[src/rtl/hilo_unit_if.sv]
// Request, core-handshake and HI/LO result signals of the hilo_unit.
// The slave modport is the unit itself; the master modport is its surroundings.
interface hilo_unit_if;
  logic        op_start;
  logic [2:0]  op_code;
  logic [31:0] rs_val;
  logic [31:0] rt_val;
  logic        core_start;
  logic        core_is_div;
  logic [31:0] core_a;
  logic [31:0] core_b;
  logic        core_done;
  logic [31:0] core_res_hi;
  logic [31:0] core_res_lo;
  logic [31:0] hi;
  logic [31:0] lo;
  logic        busy;
  logic        done;
  logic        div0;
  logic        err_timeout;

  modport master (
    output op_start, op_code, rs_val, rt_val, core_done, core_res_hi, core_res_lo,
    input  core_start, core_is_div, core_a, core_b, hi, lo, busy, done, div0, err_timeout
  );

  modport slave (
    input  op_start, op_code, rs_val, rt_val, core_done, core_res_hi, core_res_lo,
    output core_start, core_is_div, core_a, core_b, hi, lo, busy, done, div0, err_timeout
  );
endinterface

[src/rtl/hilo_unit.sv]
// Mult/div sequencer: feeds operand magnitudes to the iterative core, waits for it,
// applies sign fixup and owns the architectural HI/LO registers.
module hilo_unit #(
  parameter int unsigned TIMEOUT = 64,
  parameter int unsigned CW      = 7
) (
  input logic        clk,
  input logic        reset,
  hilo_unit_if.slave bus
);
  localparam int unsigned XLEN = 32;
  localparam int unsigned DLEN = 2 * XLEN;

  localparam logic [2:0] OP_MULT  = 3'd0;
  localparam logic [2:0] OP_MULTU = 3'd1;
  localparam logic [2:0] OP_DIV   = 3'd2;
  localparam logic [2:0] OP_DIVU  = 3'd3;
  localparam logic [2:0] OP_MTHI  = 3'd4;
  localparam logic [2:0] OP_MTLO  = 3'd5;

  typedef enum logic [1:0] {S_IDLE, S_LAUNCH, S_WAIT, S_FIXUP} state_e;

  state_e            state_q, state_d;
  logic [CW-1:0]     cnt_q, cnt_d;
  logic [XLEN-1:0]   hi_q, hi_d, lo_q, lo_d;
  logic [XLEN-1:0]   core_a_q, core_a_d, core_b_q, core_b_d;
  logic              core_is_div_q, core_is_div_d;
  logic              neg_res_q, neg_res_d, neg_rem_q, neg_rem_d;
  logic [XLEN-1:0]   res_hi_q, res_hi_d, res_lo_q, res_lo_d;
  logic              core_start_q, core_start_d;
  logic              done_q, done_d;
  logic              div0_q, div0_d;
  logic              err_timeout_q, err_timeout_d;
  logic              busy_q, busy_d;

  // Operand decode and magnitudes for the incoming request
  logic              op_signed, op_is_div, rs_neg, rt_neg;
  logic [XLEN-1:0]   mag_a, mag_b;
  assign op_signed = ~bus.op_code[0];
  assign op_is_div = bus.op_code[1];
  assign rs_neg    = op_signed & bus.rs_val[XLEN-1];
  assign rt_neg    = op_signed & bus.rt_val[XLEN-1];
  assign mag_a     = rs_neg ? (~bus.rs_val + XLEN'(1)) : bus.rs_val;
  assign mag_b     = rt_neg ? (~bus.rt_val + XLEN'(1)) : bus.rt_val;

  // Sign-corrected results from the latched unsigned core output
  logic [DLEN-1:0]   prod, prod_neg;
  logic [XLEN-1:0]   quot_neg, rem_neg;
  assign prod     = {res_hi_q, res_lo_q};
  assign prod_neg = ~prod + DLEN'(1);
  assign quot_neg = ~res_lo_q + XLEN'(1);
  assign rem_neg  = ~res_hi_q + XLEN'(1);

  always_comb begin
    state_d       = state_q;
    cnt_d         = cnt_q;
    hi_d          = hi_q;
    lo_d          = lo_q;
    core_a_d      = core_a_q;
    core_b_d      = core_b_q;
    core_is_div_d = core_is_div_q;
    neg_res_d     = neg_res_q;
    neg_rem_d     = neg_rem_q;
    res_hi_d      = res_hi_q;
    res_lo_d      = res_lo_q;
    core_start_d  = 1'b0;
    done_d        = 1'b0;
    div0_d        = 1'b0;
    err_timeout_d = 1'b0;

    unique case (state_q)
      S_IDLE: begin
        if (bus.op_start) begin
          unique case (bus.op_code)
            OP_MTHI: hi_d = bus.rs_val;
            OP_MTLO: lo_d = bus.rs_val;
            OP_MULT, OP_MULTU, OP_DIV, OP_DIVU: begin
              if (op_is_div && (bus.rt_val == '0)) begin
                div0_d = 1'b1;
              end else begin
                core_a_d      = mag_a;
                core_b_d      = mag_b;
                core_is_div_d = op_is_div;
                neg_res_d     = rs_neg ^ rt_neg;
                neg_rem_d     = rs_neg;
                core_start_d  = 1'b1;
                state_d       = S_LAUNCH;
              end
            end
            default: ;
          endcase
        end
      end
      S_LAUNCH: begin
        cnt_d   = '0;
        state_d = S_WAIT;
      end
      S_WAIT: begin
        cnt_d = cnt_q + CW'(1);
        // A completion on the final counted cycle still wins over the abort
        if (bus.core_done) begin
          res_hi_d = bus.core_res_hi;
          res_lo_d = bus.core_res_lo;
          state_d  = S_FIXUP;
        end else if (cnt_q == CW'(TIMEOUT - 1)) begin
          err_timeout_d = 1'b1;
          state_d       = S_IDLE;
        end
      end
      S_FIXUP: begin
        if (core_is_div_q) begin
          lo_d = neg_res_q ? quot_neg : res_lo_q;
          hi_d = neg_rem_q ? rem_neg  : res_hi_q;
        end else begin
          {hi_d, lo_d} = neg_res_q ? prod_neg : prod;
        end
        done_d  = 1'b1;
        state_d = S_IDLE;
      end
      default: state_d = S_IDLE;
    endcase

    busy_d = (state_d != S_IDLE);
  end

  always_ff @(posedge clk) begin
    if (reset) begin
      state_q       <= S_IDLE;
      cnt_q         <= '0;
      hi_q          <= '0;
      lo_q          <= '0;
      core_a_q      <= '0;
      core_b_q      <= '0;
      core_is_div_q <= 1'b0;
      neg_res_q     <= 1'b0;
      neg_rem_q     <= 1'b0;
      res_hi_q      <= '0;
      res_lo_q      <= '0;
      core_start_q  <= 1'b0;
      done_q        <= 1'b0;
      div0_q        <= 1'b0;
      err_timeout_q <= 1'b0;
      busy_q        <= 1'b0;
    end else begin
      state_q       <= state_d;
      cnt_q         <= cnt_d;
      hi_q          <= hi_d;
      lo_q          <= lo_d;
      core_a_q      <= core_a_d;
      core_b_q      <= core_b_d;
      core_is_div_q <= core_is_div_d;
      neg_res_q     <= neg_res_d;
      neg_rem_q     <= neg_rem_d;
      res_hi_q      <= res_hi_d;
      res_lo_q      <= res_lo_d;
      core_start_q  <= core_start_d;
      done_q        <= done_d;
      div0_q        <= div0_d;
      err_timeout_q <= err_timeout_d;
      busy_q        <= busy_d;
    end
  end

  assign bus.core_start  = core_start_q;
  assign bus.core_is_div = core_is_div_q;
  assign bus.core_a      = core_a_q;
  assign bus.core_b      = core_b_q;
  assign bus.hi          = hi_q;
  assign bus.lo          = lo_q;
  assign bus.busy        = busy_q;
  assign bus.done        = done_q;
  assign bus.div0        = div0_q;
  assign bus.err_timeout = err_timeout_q;
endmodule
[src/flat_wrapper.sv]
// flat-port wrapper written by rule: the top's interface ports become plain ports
module hilo_unit_flat 
#(
  parameter int unsigned TIMEOUT = 64,
  parameter int unsigned CW      = 7
)
  (clk, reset, bus_op_start, bus_op_code, bus_rs_val, bus_rt_val, bus_core_done, bus_core_res_hi, bus_core_res_lo, bus_core_start, bus_core_is_div, bus_core_a, bus_core_b, bus_hi, bus_lo, bus_busy, bus_done, bus_div0, bus_err_timeout);
  hilo_unit_if bus_i ();
  input logic clk;
  input logic reset;
  input wire logic [$bits(bus_i.op_start)-1:0] bus_op_start;
  input wire logic [$bits(bus_i.op_code)-1:0] bus_op_code;
  input wire logic [$bits(bus_i.rs_val)-1:0] bus_rs_val;
  input wire logic [$bits(bus_i.rt_val)-1:0] bus_rt_val;
  input wire logic [$bits(bus_i.core_done)-1:0] bus_core_done;
  input wire logic [$bits(bus_i.core_res_hi)-1:0] bus_core_res_hi;
  input wire logic [$bits(bus_i.core_res_lo)-1:0] bus_core_res_lo;
  output wire logic [$bits(bus_i.core_start)-1:0] bus_core_start;
  output wire logic [$bits(bus_i.core_is_div)-1:0] bus_core_is_div;
  output wire logic [$bits(bus_i.core_a)-1:0] bus_core_a;
  output wire logic [$bits(bus_i.core_b)-1:0] bus_core_b;
  output wire logic [$bits(bus_i.hi)-1:0] bus_hi;
  output wire logic [$bits(bus_i.lo)-1:0] bus_lo;
  output wire logic [$bits(bus_i.busy)-1:0] bus_busy;
  output wire logic [$bits(bus_i.done)-1:0] bus_done;
  output wire logic [$bits(bus_i.div0)-1:0] bus_div0;
  output wire logic [$bits(bus_i.err_timeout)-1:0] bus_err_timeout;
  assign bus_i.op_start = bus_op_start;
  assign bus_i.op_code = bus_op_code;
  assign bus_i.rs_val = bus_rs_val;
  assign bus_i.rt_val = bus_rt_val;
  assign bus_i.core_done = bus_core_done;
  assign bus_i.core_res_hi = bus_core_res_hi;
  assign bus_i.core_res_lo = bus_core_res_lo;
  assign bus_core_start = bus_i.core_start;
  assign bus_core_is_div = bus_i.core_is_div;
  assign bus_core_a = bus_i.core_a;
  assign bus_core_b = bus_i.core_b;
  assign bus_hi = bus_i.hi;
  assign bus_lo = bus_i.lo;
  assign bus_busy = bus_i.busy;
  assign bus_done = bus_i.done;
  assign bus_div0 = bus_i.div0;
  assign bus_err_timeout = bus_i.err_timeout;
  hilo_unit #(.TIMEOUT(TIMEOUT), .CW(CW)) u_core (.clk(clk), .reset(reset), .bus(bus_i));
endmodule
[config.mk]
export PLATFORM = ihp-sg13g2
export DESIGN_NAME = hilo_unit_flat
export DESIGN_NICKNAME = d
export VERILOG_FILES = /design/src/rtl/hilo_unit_if.sv /design/src/rtl/hilo_unit.sv /design/src/flat_wrapper.sv
export SDC_FILE = /design/constraint.sdc
export NUM_CORES = 1
export LEC_CHECK = 0
export BUFFER_PORTS_ARGS = -buffer_cell sg13g2_buf_2
export CAP_MARGIN = 20
export CORE_MARGIN = 17
export CORE_UTILIZATION = 40
export CTS_CLUSTER_DIAMETER = 200
export DETAILED_ROUTE_END_ITERATION = 6
export GPL_TIMING_DRIVEN = 0
export PLACE_DENSITY = 0.62
export SLEW_MARGIN = 10
export SYNTH_ARGS = -nofsm -noshare
export SYNTH_HDL_FRONTEND = slang
export SYNTH_SLANG_ARGS = --single-unit
[constraint.sdc]
create_clock -name clk -period 1.5 [get_ports clk]
set_input_delay 0.075 -clock clk [delete_from_list [all_inputs] [get_ports clk]]
set_output_delay 0.075 -clock clk [all_outputs]
set_load 0.05 [all_outputs]
==> flow_metrics.env, run 1 <==
export IMPL_outcome="complete, but fails checks"
export IMPL_violations="setup timing"
export IMPL_synth_seq_cells=209
export IMPL_maxCapViolCount=0
export IMPL_metal3_length_mm=32.6
export IMPL_clock_sinks=209
export IMPL_placedInstanceArea_um2=27400
export IMPL_die_y_um=274
export IMPL_synth_top_area_cell="dfrbpq_1"
export IMPL_chipWidth_um=274
export IMPL_cts_max_level=2
export IMPL_rsz0062_at_grt="true"
export IMPL_critPathKind="reg -> reg"
export IMPL_cp_end_kind="flip-flop"
export IMPL_synth_cells=1493
export IMPL_crit_required_ps=1690
export IMPL_post_synth_cell_area_avg_um2=15.4
export IMPL_hpwlAfterDp_mm=56.4
export IMPL_drt_metal2_wl_mm=35.0
export IMPL_yosysWarnings=1
export IMPL_p_total_mw=14.7
export IMPL_arrival_ps=1730
export IMPL_dp_cells=2044
export IMPL_max_slew_margin_rel=0.807
export IMPL_grt_max_degree=9
export IMPL_first_global_vias=12981
export IMPL_overflow=0
export IMPL_antenna_found_initial=0
export IMPL_p_leak_nw=1740
export IMPL_ys_seq_area_frac=0.446
export IMPL_mostFrequentLayoutCell="buf_2"
export IMPL_initial_core_util=0.410
export IMPL_path_max_fanout=8
export IMPL_final_cell_mix="306 x buf_2, 229 x nand2_1, 209 x tiehi, 197 x dfrbpq_1, 158 x buf_1"
export IMPL_drt_first_iter_violations=662
export IMPL_crit_chain="or4_1 -> nor4_2 -> nand3_1 -> buf_2 -> o21ai_1 -> buf_4 -> buf_8 -> buf_16 -> nand4_1 -> nand3_1"
export IMPL_max_vdd_ir_drop_mv=9.68
export IMPL_clk_latency_ps=310
export IMPL_crit_path_max_incr_delay_ps=240
export IMPL_synthDistinctLibCells=36
export IMPL_cts_tree="built"
export IMPL_dr_pass1_iters=5
export IMPL_highest_signal_layer="Metal5"
export IMPL_viasPerCell=5.86
export IMPL_worst_slack_ps=-40.1
export IMPL_ant_nets=0
export IMPL_clockBufferDepth=3
export IMPL_powerDensity_nw_per_um2=468
export IMPL_layout_drive_gt1_share=0.224
export IMPL_nets=2339
export IMPL_drv_slew=0
export IMPL_core_area_um2=56000
export IMPL_clkTransAtPathRegs_ps=30
export IMPL_gp_congestion=0.559
export IMPL_worst_slew_pin_slew_ps=484
export IMPL_vias=12915
export IMPL_crit_slowest_cell="or4_1"
export IMPL_drc_errors=0
export IMPL_fin_crit_sh=1.03
export IMPL_fin_area_um2=31400
export IMPL_io_buffers=251
export IMPL_grtUsageTotal=0.118
export IMPL_cts_root_buf="buf_8"
export IMPL_grt_pass1_wl_mm=101
export IMPL_dieArea_um2=74900
export IMPL_syn2layout_area_growth_pct=36.8
export IMPL_finClkSkew_ps=6.78
export IMPL_cts_buffers=32
export IMPL_drv_fanout=0
export IMPL_synthTopCellsByArea="dfrbpq_1 45%, nand2_1 7.3%, a21oi_1 6.0%"
export IMPL_worst_path_dominant_cell_family="simple AND/OR/NAND/NOR gates"
export IMPL_hold_viol_final=0
export IMPL_setup_viol=18
export IMPL_num_rows=62
export IMPL_crit_buf_inv=4
export IMPL_holdCritPathClass="in -> reg"
export IMPL_pin_count=269
export IMPL_drt_wirelength_per_cell_um=31.9
export IMPL_crit_top_cell="nand3_1"
export IMPL_yosys_area_top_type_share=0.446
export IMPL_wirelength_mm=70.3
export IMPL_syn_cell_area_um2=23000
export IMPL_wl_metal4_mm=2.70
export IMPL_taps=0
export IMPL_worst_setup_path_start_kind="flip-flop"
export IMPL_diodes=0
export IMPL_final_cells=2205
export IMPL_clock_fmax_mhz=649
export IMPL_finalCriticalPeriod_ps=1540
==> worst min-delay path, cell delays in order <==
cell	delay [ps]
buf_2	70
or3_1	100
nor3_1	60
==> per-layer routing <==
layer / GRT usage / vias to the layer above
Metal1: - / 6522
Metal2: 0.280 / 6001
Metal3: 0.198 / 381
Metal4: 0.00313 / 11
Metal5: 0 / -
==> path summary, 6_finish.rpt <==
check	to	from	cells after the start	slack, ps
max	u_core.bus.hi[6]	u_core.res_lo_q[9]	10	-40
min	u_core.bus.err_timeout	bus_core_done	3	30
max reg2reg	u_core.bus.hi[6]	u_core.res_lo_q[9]	10	-40
min reg2reg	u_core.res_lo_q[27]	u_core.res_lo_q[27]	2	300
==> cells in the mapped netlist, drive strengths merged <==
master    n
nand2b   26
mux2     56
xor2     33
a21o      7
o21ai   125
nand3    38
nand4    42
nor2b    16
nor3     81
or2      25
nor4     30
nor2    110
a221oi   10
a21oi   156
xnor2    51
tiehi     1
a22oi     9
or3      17
and2      8
nand2   240
and4      1
inv      21
buf     142
nand3b   23
dfrbpq  209
and3      7
or4       9
==> per-stage QoR <==
stage | setup TNS, ps | worst slack (ps) | hold slack [ps] | utilization
2_1_floorplan | 0 | 89.0 | 181 | -
3_3_place_gp | -13330 | -209 | 246 | 0.478
3_5_place_dp | -75900 | -684 | 250 | 0.490
4_1_cts | -618 | -52.8 | 8.93 | 0.551
5_1_grt | -3630 | -193 | 18.2 | 0.561
6_report | -434 | -40.1 | 26.8 | 0.561
==> final cells by class <==
type,count,area [µm²]
plain buffers,132,1460
clock buffers,34,1430
clock inverters,1,5.44
fillers,3113,24600
inverters,21,116
multi-input cells,1120,11400
flip-flops and latches,209,10300
tie cells,209,1520
repair buffers,479,5230
==> power breakdown <==
group          internal (mW)  total (mW)  switching [mW]
registers               7.83        7.92          0.0927
clock network           3.04        4.76            1.72
logic                  0.797        2.02            1.22
==> what timing repair did <==
action                                 4_1_cts  5_1_grt
resized for setup                          129       66
setup buffers                               28       36
endpoints found under the hold margin       76        0
pin swaps                                   27       39
setup endpoints to repair                  193      178
hold buffers                                76        0
==> state kept, by name, indices dropped and copies added (netlist names) <==
| register | cells |
|---|---|
| u_core.cnt_q | 7 |
| u_core.bus.core_is_div | 1 |
| u_core.bus.done | 1 |
| u_core.state_q | 2 |
| u_core.neg_res_q | 1 |
| u_core.res_hi_q | 32 |
| u_core.bus.core_start | 1 |
| u_core.bus.err_timeout | 1 |
| u_core.bus.core_a | 32 |
| u_core.bus.div0 | 1 |
| u_core.res_lo_q | 32 |
| u_core.bus.core_b | 32 |
| u_core.bus.hi | 32 |
| u_core.neg_rem_q | 1 |
| u_core.bus.lo | 32 |
| u_core.bus.busy | 1 |
==> logic make-up (layout without fill, tap and decap cells) <==
logic type	Yosys count	in the layout	synth area share
simple gates	673	673	0.267
flops	209	209	0.446
xor+xnor	84	84	0.0531
other cells	1	209	0.000316
compound gates	307	307	0.126
mux	56	56	0.0442
buf+inv	163	667	0.0639
Note: power is estimated with default switching activity, not from simulation.
==> run 2, diff against run 1 <==
--- a/config.mk
+++ b/config.mk
@@ -8,11 +8,11 @@
 export BUFFER_PORTS_ARGS = -buffer_cell sg13g2_buf_2
 export CAP_MARGIN = 20
 export CORE_MARGIN = 17
-export CORE_UTILIZATION = 40
+export CORE_UTILIZATION = 30
 export CTS_CLUSTER_DIAMETER = 200
 export DETAILED_ROUTE_END_ITERATION = 6
 export GPL_TIMING_DRIVEN = 0
-export PLACE_DENSITY = 0.62
+export PLACE_DENSITY = 0.48
 export SLEW_MARGIN = 10
 export SYNTH_ARGS = -nofsm -noshare
 export SYNTH_HDL_FRONTEND = slang
==> run 2 against run 1 <==
The flow still finishes with violations (setup timing); power up 0.84%; non-clock buffer count increased by 6; sequential power is essentially flat; combinational power about the same; setup slack about the same; sequential share of layout area shrank 0.20 points; sequential cell count unchanged; critical endpoint is now u_core.bus.hi[24]; largest power group unchanged.
==> flow_metrics.env, run 2 (same netlist as run 1, synthesis figures left out) <==
export IMPL_drt_wirelength_per_cell_um=34.4
export IMPL_clock_sinks=209
export IMPL_dieArea_um2=96600
export IMPL_outcome="complete, but fails checks"
export IMPL_finClkSkew_ps=10.7
export IMPL_placedInstanceArea_um2=27400
export IMPL_hpwlAfterDp_mm=61.2
export IMPL_tns_ps=-262
export IMPL_cts_tree="built"
export IMPL_violations="setup timing"
export IMPL_max_vdd_ir_drop_mv=13.6
export IMPL_layout_drive_gt1_share=0.223
export IMPL_endpoint="u_core.bus.hi[24]"
export IMPL_overflow=0
export IMPL_r2r_cells=10
export IMPL_p_int_mw=11.7
export IMPL_drc_errors=0
export IMPL_cts_max_level=2
export IMPL_syn2layout_area_growth_pct=37.7
export IMPL_cts_root_buf="buf_8"
export IMPL_power_share_combinational=0.139
export IMPL_fin_area_um2=31600
export IMPL_dr_pass1_iters=4
export IMPL_powerDensity_nw_per_um2=468
export IMPL_final_cells=2211
export IMPL_swShare=0.211
export IMPL_timing_rr_start="u_core.res_lo_q[8]"
export IMPL_nets=2345
export IMPL_drv_fanout=0
export IMPL_grt_util_metal3=0.171
export IMPL_r2r_end="u_core.bus.hi[24]"
export IMPL_gp_congestion=0.528
export IMPL_grt_max_degree=9
export IMPL_p_leak_nw=2910
export IMPL_setup_viol=18
export IMPL_clockBufferDepth=3
export IMPL_worst_slew_pin_slew_ps=507
export IMPL_chipWidth_um=311
export IMPL_crit_path_start="u_core.res_lo_q[8]"
export IMPL_wirelength_mm=76.0
export IMPL_diodes=0
export IMPL_maxCapViolCount=0
export IMPL_first_global_vias=13022
export IMPL_hold_ws_ps=32.9
export IMPL_viasPerCell=5.78
export IMPL_busiest_layer="Metal2"
export IMPL_initial_core_util=0.305
export IMPL_final_core_util=0.421
export IMPL_grt_pass1_wl_mm=107
export IMPL_pin_count=269
export IMPL_num_rows=72
export IMPL_die_y_um=311
export IMPL_taps=0
export IMPL_fin_crit_sh=1.03
export IMPL_crit_required_ps=1700
export IMPL_final_cell_mix="302 x buf_2, 224 x nand2_1, 209 x tiehi, 196 x dfrbpq_1, 160 x buf_1"
export IMPL_clkTransAtPathRegs_ps=30
export IMPL_hold_viol_final=0
export IMPL_worst_slack_ps=-39.8
export IMPL_ant_nets=0
export IMPL_antenna_found_initial=0
export IMPL_cp_end_kind="flip-flop"
export IMPL_cts_buffers=32
export IMPL_grtUsageTotal=0.100
export IMPL_clk_latency_ps=330
export IMPL_critPathKind="reg -> reg"
export IMPL_path_max_fanout=8
export IMPL_drt_first_iter_violations=680
export IMPL_dp_cells=2044
export IMPL_seqPwrFrac=0.535
export IMPL_switching_power_mw=3.13
export IMPL_clock_fmax_mhz=649
export IMPL_vias=12789
export IMPL_arrival_ps=1740
export IMPL_core_area_um2=75200
export IMPL_grt_use_metal2=0.233
export IMPL_drv_slew=0
export IMPL_grtUsagemetal4=0.00149
export IMPL_finalCriticalPeriod_ps=1540
export IMPL_max_slew_margin_rel=0.798
export IMPL_mostFrequentLayoutCell="buf_2"
export IMPL_r2r_slack_ps=-40
export IMPL_p_clk_frac=0.327
export IMPL_io_buffers=251
export IMPL_worst_setup_path_start_kind="flip-flop"
export IMPL_holdCritPathClass="in -> reg"
export IMPL_rsz0062_at_grt="true"
## run 2: cell count changes in the layout (fill, tap and decap cells not counted), sizes merged
cell         before  now
dlygate4sd3      76   83
buf             569  568
## run 2: worst max-delay path: stages (launching register included)
cell      delay, ps
dfrbpq_2        190
or4_1           230
nor4_2          190
nand3_1         120
buf_2           100
o21ai_1         100
buf_4           140
buf_8            90
buf_16           70
nand4_1         120
nand3_1          70
## run 2: how the worst min path moves through the flow
stage	startpoint	endpoint	slack [ps]	cells after the start
CTS	bus_rt_val[7]	u_core.bus.core_b[7]	1	3
finish	bus_rs_val[0]	u_core.bus.core_a[0]	30	3
global route	bus_rt_val[3]	u_core.bus.core_b[3]	5	4
detailed placement	bus_core_res_hi[6]	u_core.res_hi_q[6]	250	3
global placement	bus_core_res_lo[16]	u_core.res_lo_q[16]	250	3
floorplan	bus_core_res_hi[0]	u_core.res_hi_q[0]	180	2
## run 2: stage by stage
stage	total power, mW	worst slack (ps)
final	14.8	-39.8
after global routing	15.3	-160
after global placement	9.66	-226
after detailed placement	9.74	-705
after CTS	14.8	-73.9
after floorplan	9.04	89.0
## run 2: layout make-up
cell class	instances	area [µm²]
sequential	209	10300
clock buffer	34	1430
inverter	21	114
tie	209	1520
timing repair buffer	487	5430
multi-input combinational	1120	11400
fill	4733	43600
buffer	130	1450
clock inverter	1	5.44
## run 2: timing repair
item | 4_1_cts | 5_1_grt
setup buffers | 29 | 35
pin swaps | 29 | 39
hold endpoints to repair | 81 | 1
setup endpoints to repair | 191 | 174
hold buffers | 82 | 1
gates resized for setup | 130 | 72
## run 2: layer usage
metal | wire length, µm | vias up
Metal5 | 78 | -
Metal1 | - | 6534
Metal4 | 2640 | 2
Metal3 | 36200 | 340
Metal2 | 37100 | 5913
## run 2: power by group through the flow
stage          clock network [mW]  registers, mW  logic [mW]
3_3_place_gp                    0           7.98        1.68
4_1_cts                      4.91           7.93        1.98
2_1_floorplan                   0           8.23       0.807
3_5_place_dp                    0           7.98        1.75
5_1_grt                      5.11           7.94        2.22
6_report                     4.84           7.93        2.05
==> run 3, diff against run 2 <==
--- a/config.mk
+++ b/config.mk
@@ -7,6 +7,7 @@
 export LEC_CHECK = 0
 export BUFFER_PORTS_ARGS = -buffer_cell sg13g2_buf_2
 export CAP_MARGIN = 20
+export CORE_ASPECT_RATIO = 1.75
 export CORE_MARGIN = 17
 export CORE_UTILIZATION = 30
 export CTS_CLUSTER_DIAMETER = 200
==> run 3 against run 2 <==
Wire length rose by 1.2%; sequential cell count did not move; combinational power barely moved; critical path type unchanged; setup slack got worse by 76 ps; the run still ends with setup timing unresolved; largest cell class unchanged.
==> flow_metrics.env, run 3 (same netlist as run 1, synthesis figures left out) <==
export IMPL_holdCritPathClass="in -> reg"
export IMPL_drt_first_iter_violations=1005
export IMPL_maxCapViolCount=0
export IMPL_clock_fmax_mhz=619
export IMPL_gp_congestion=0.517
export IMPL_final_cell_mix="304 x buf_2, 228 x nand2_1, 209 x tiehi, 196 x dfrbpq_1, 161 x buf_1"
export IMPL_outcome="complete, but fails checks"
export IMPL_finalCriticalPeriod_ps=1620
export IMPL_grt_pass1_wl_mm=107
export IMPL_grt_max_degree=9
export IMPL_hpwlAfterDp_mm=63.5
export IMPL_metal3_length_mm=31.7
export IMPL_path_max_fanout=8
export IMPL_critPathKind="reg -> reg"
export IMPL_nFillCells=4853
export IMPL_chipWidth_um=243
export IMPL_violations="setup timing"
export IMPL_diodes=0
export IMPL_place_ws_ps=-752
export IMPL_vias=12838
export IMPL_clockBufferDepth=3
export IMPL_worst_slew_pin_slew_ps=500
export IMPL_antenna_found_initial=0
export IMPL_initial_core_util=0.303
export IMPL_multiInputGateArea_um2=11400
export IMPL_wirelength_mm=76.9
export IMPL_p_leak_nw=2940
export IMPL_taps=0
export IMPL_cts_root_buf="buf_16"
export IMPL_viasPerCell=5.84
export IMPL_hold_viol_final=0
export IMPL_max_vdd_ir_drop_mv=20.8
export IMPL_pin_count=269
export IMPL_timing_rr_start="u_core.res_lo_q[12]"
export IMPL_max_slew_margin_rel=0.800
export IMPL_drv_fanout=0
export IMPL_p_total_mw=15.1
export IMPL_tns_ps=-2510
export IMPL_drt_wirelength_per_cell_um=35.0
export IMPL_finClkSkew_ps=10.3
export IMPL_crit_required_ps=1630
export IMPL_first_global_vias=13073
export IMPL_nets=2333
export IMPL_ant_nets=0
export IMPL_drv_slew=0
export IMPL_clock_sinks=209
export IMPL_worst_setup_path_start_kind="flip-flop"
export IMPL_drt_metal2_wl_mm=40.5
export IMPL_clkTransAtPathRegs_ps=30
export IMPL_rsz0062_at_grt="true"
export IMPL_fin_crit_sh=1.08
export IMPL_powerDensity_nw_per_um2=482
export IMPL_grtUsageTotal=0.101
export IMPL_syn2layout_area_growth_pct=36.3
export IMPL_die_y_um=400
export IMPL_cp_end_kind="flip-flop"
export IMPL_setup_viol=35
export IMPL_dr_pass1_iters=5
export IMPL_hold_ws_ps=53.1
export IMPL_io_buffers=251
export IMPL_highest_signal_layer="Metal5"
export IMPL_cts_tree="built"
export IMPL_cts_max_level=2
export IMPL_drc_errors=0
export IMPL_dieArea_um2=97300
export IMPL_clk_latency_ps=260
export IMPL_overflow=0
export IMPL_arrival_ps=1750
export IMPL_worst_slack_ps=-115
export IMPL_layout_drive_gt1_share=0.225
export IMPL_num_rows=96
export IMPL_ff_latch_area_um2=10300
export IMPL_wl_metal4_mm=4.65
export IMPL_core_area_um2=75800
export IMPL_crit_path_start="u_core.res_lo_q[12]"
export IMPL_cts_buffers=32
export IMPL_mostFrequentLayoutCell="buf_2"
export IMPL_hold_start="bus_rt_val[31]"
-- run 3: path summary, 6_finish.rpt --
kind	slack (ps)	depth (start not counted)	end
max	-120	12	u_core.bus.hi[31]
min	50	3	u_core.bus.core_b[31]
max reg2reg	-120	12	u_core.bus.hi[31]
min reg2reg	310	2	u_core.bus.core_a[31]
-- run 3: per-layer routing --
layer   global-route usage  up-vias
Metal1                   -     6510
Metal2               0.256     5912
Metal5                   0        -
Metal3               0.148      414
Metal4              0.0129        2
-- run 3: cell type report --
type / count / share of cell area
multi-input cells: 1120 / 0.364
flip-flops and latches: 209 / 0.328
repair buffers: 474 / 0.163
clock buffers: 34 / 0.0492
tie cells: 209 / 0.0484
plain buffers: 131 / 0.0439
inverters: 21 / 0.00365
clock inverters: 1 / 0.000174
-- run 3: what timing repair did --
| action | in CTS | in global routing |
|---|---|---|
| endpoints found under the setup margin | 202 | 171 |
| hold buffers | 64 | 1 |
| endpoints found under the hold margin | 64 | 1 |
| pin swaps | 36 | 38 |
| setup buffers | 42 | 27 |
| resized for setup | 120 | 63 |
| gates cloned | 0 | 0 |
-- run 3: per-stage QoR --
stage	instance area (µm²)	instances	utilization
floorplan	24500	1701	-
global placement	26800	1952	0.353
detailed placement	27400	2044	0.362
CTS	30900	2176	0.407
global route	31300	2199	0.414
finish	31300	2199	0.414
-- run 3: where the power goes --
group	switching, mW	internal (mW)
Combinational	1.24	0.824
Sequential	0.0955	7.83
Clock	1.81	3.30
Total	3.15	12.0
-- run 3: critical path, cell delays in order (launching register included) --
cell and delay [ps]:
dfrbpq_2 200, or4_1 240, nor4_2 100, buf_2 120
buf_1 80, and2_1 90, a21oi_1 60, buf_4 90
buf_8 90, buf_2 110, buf_4 120, a22oi_1 90
nand3_1 90
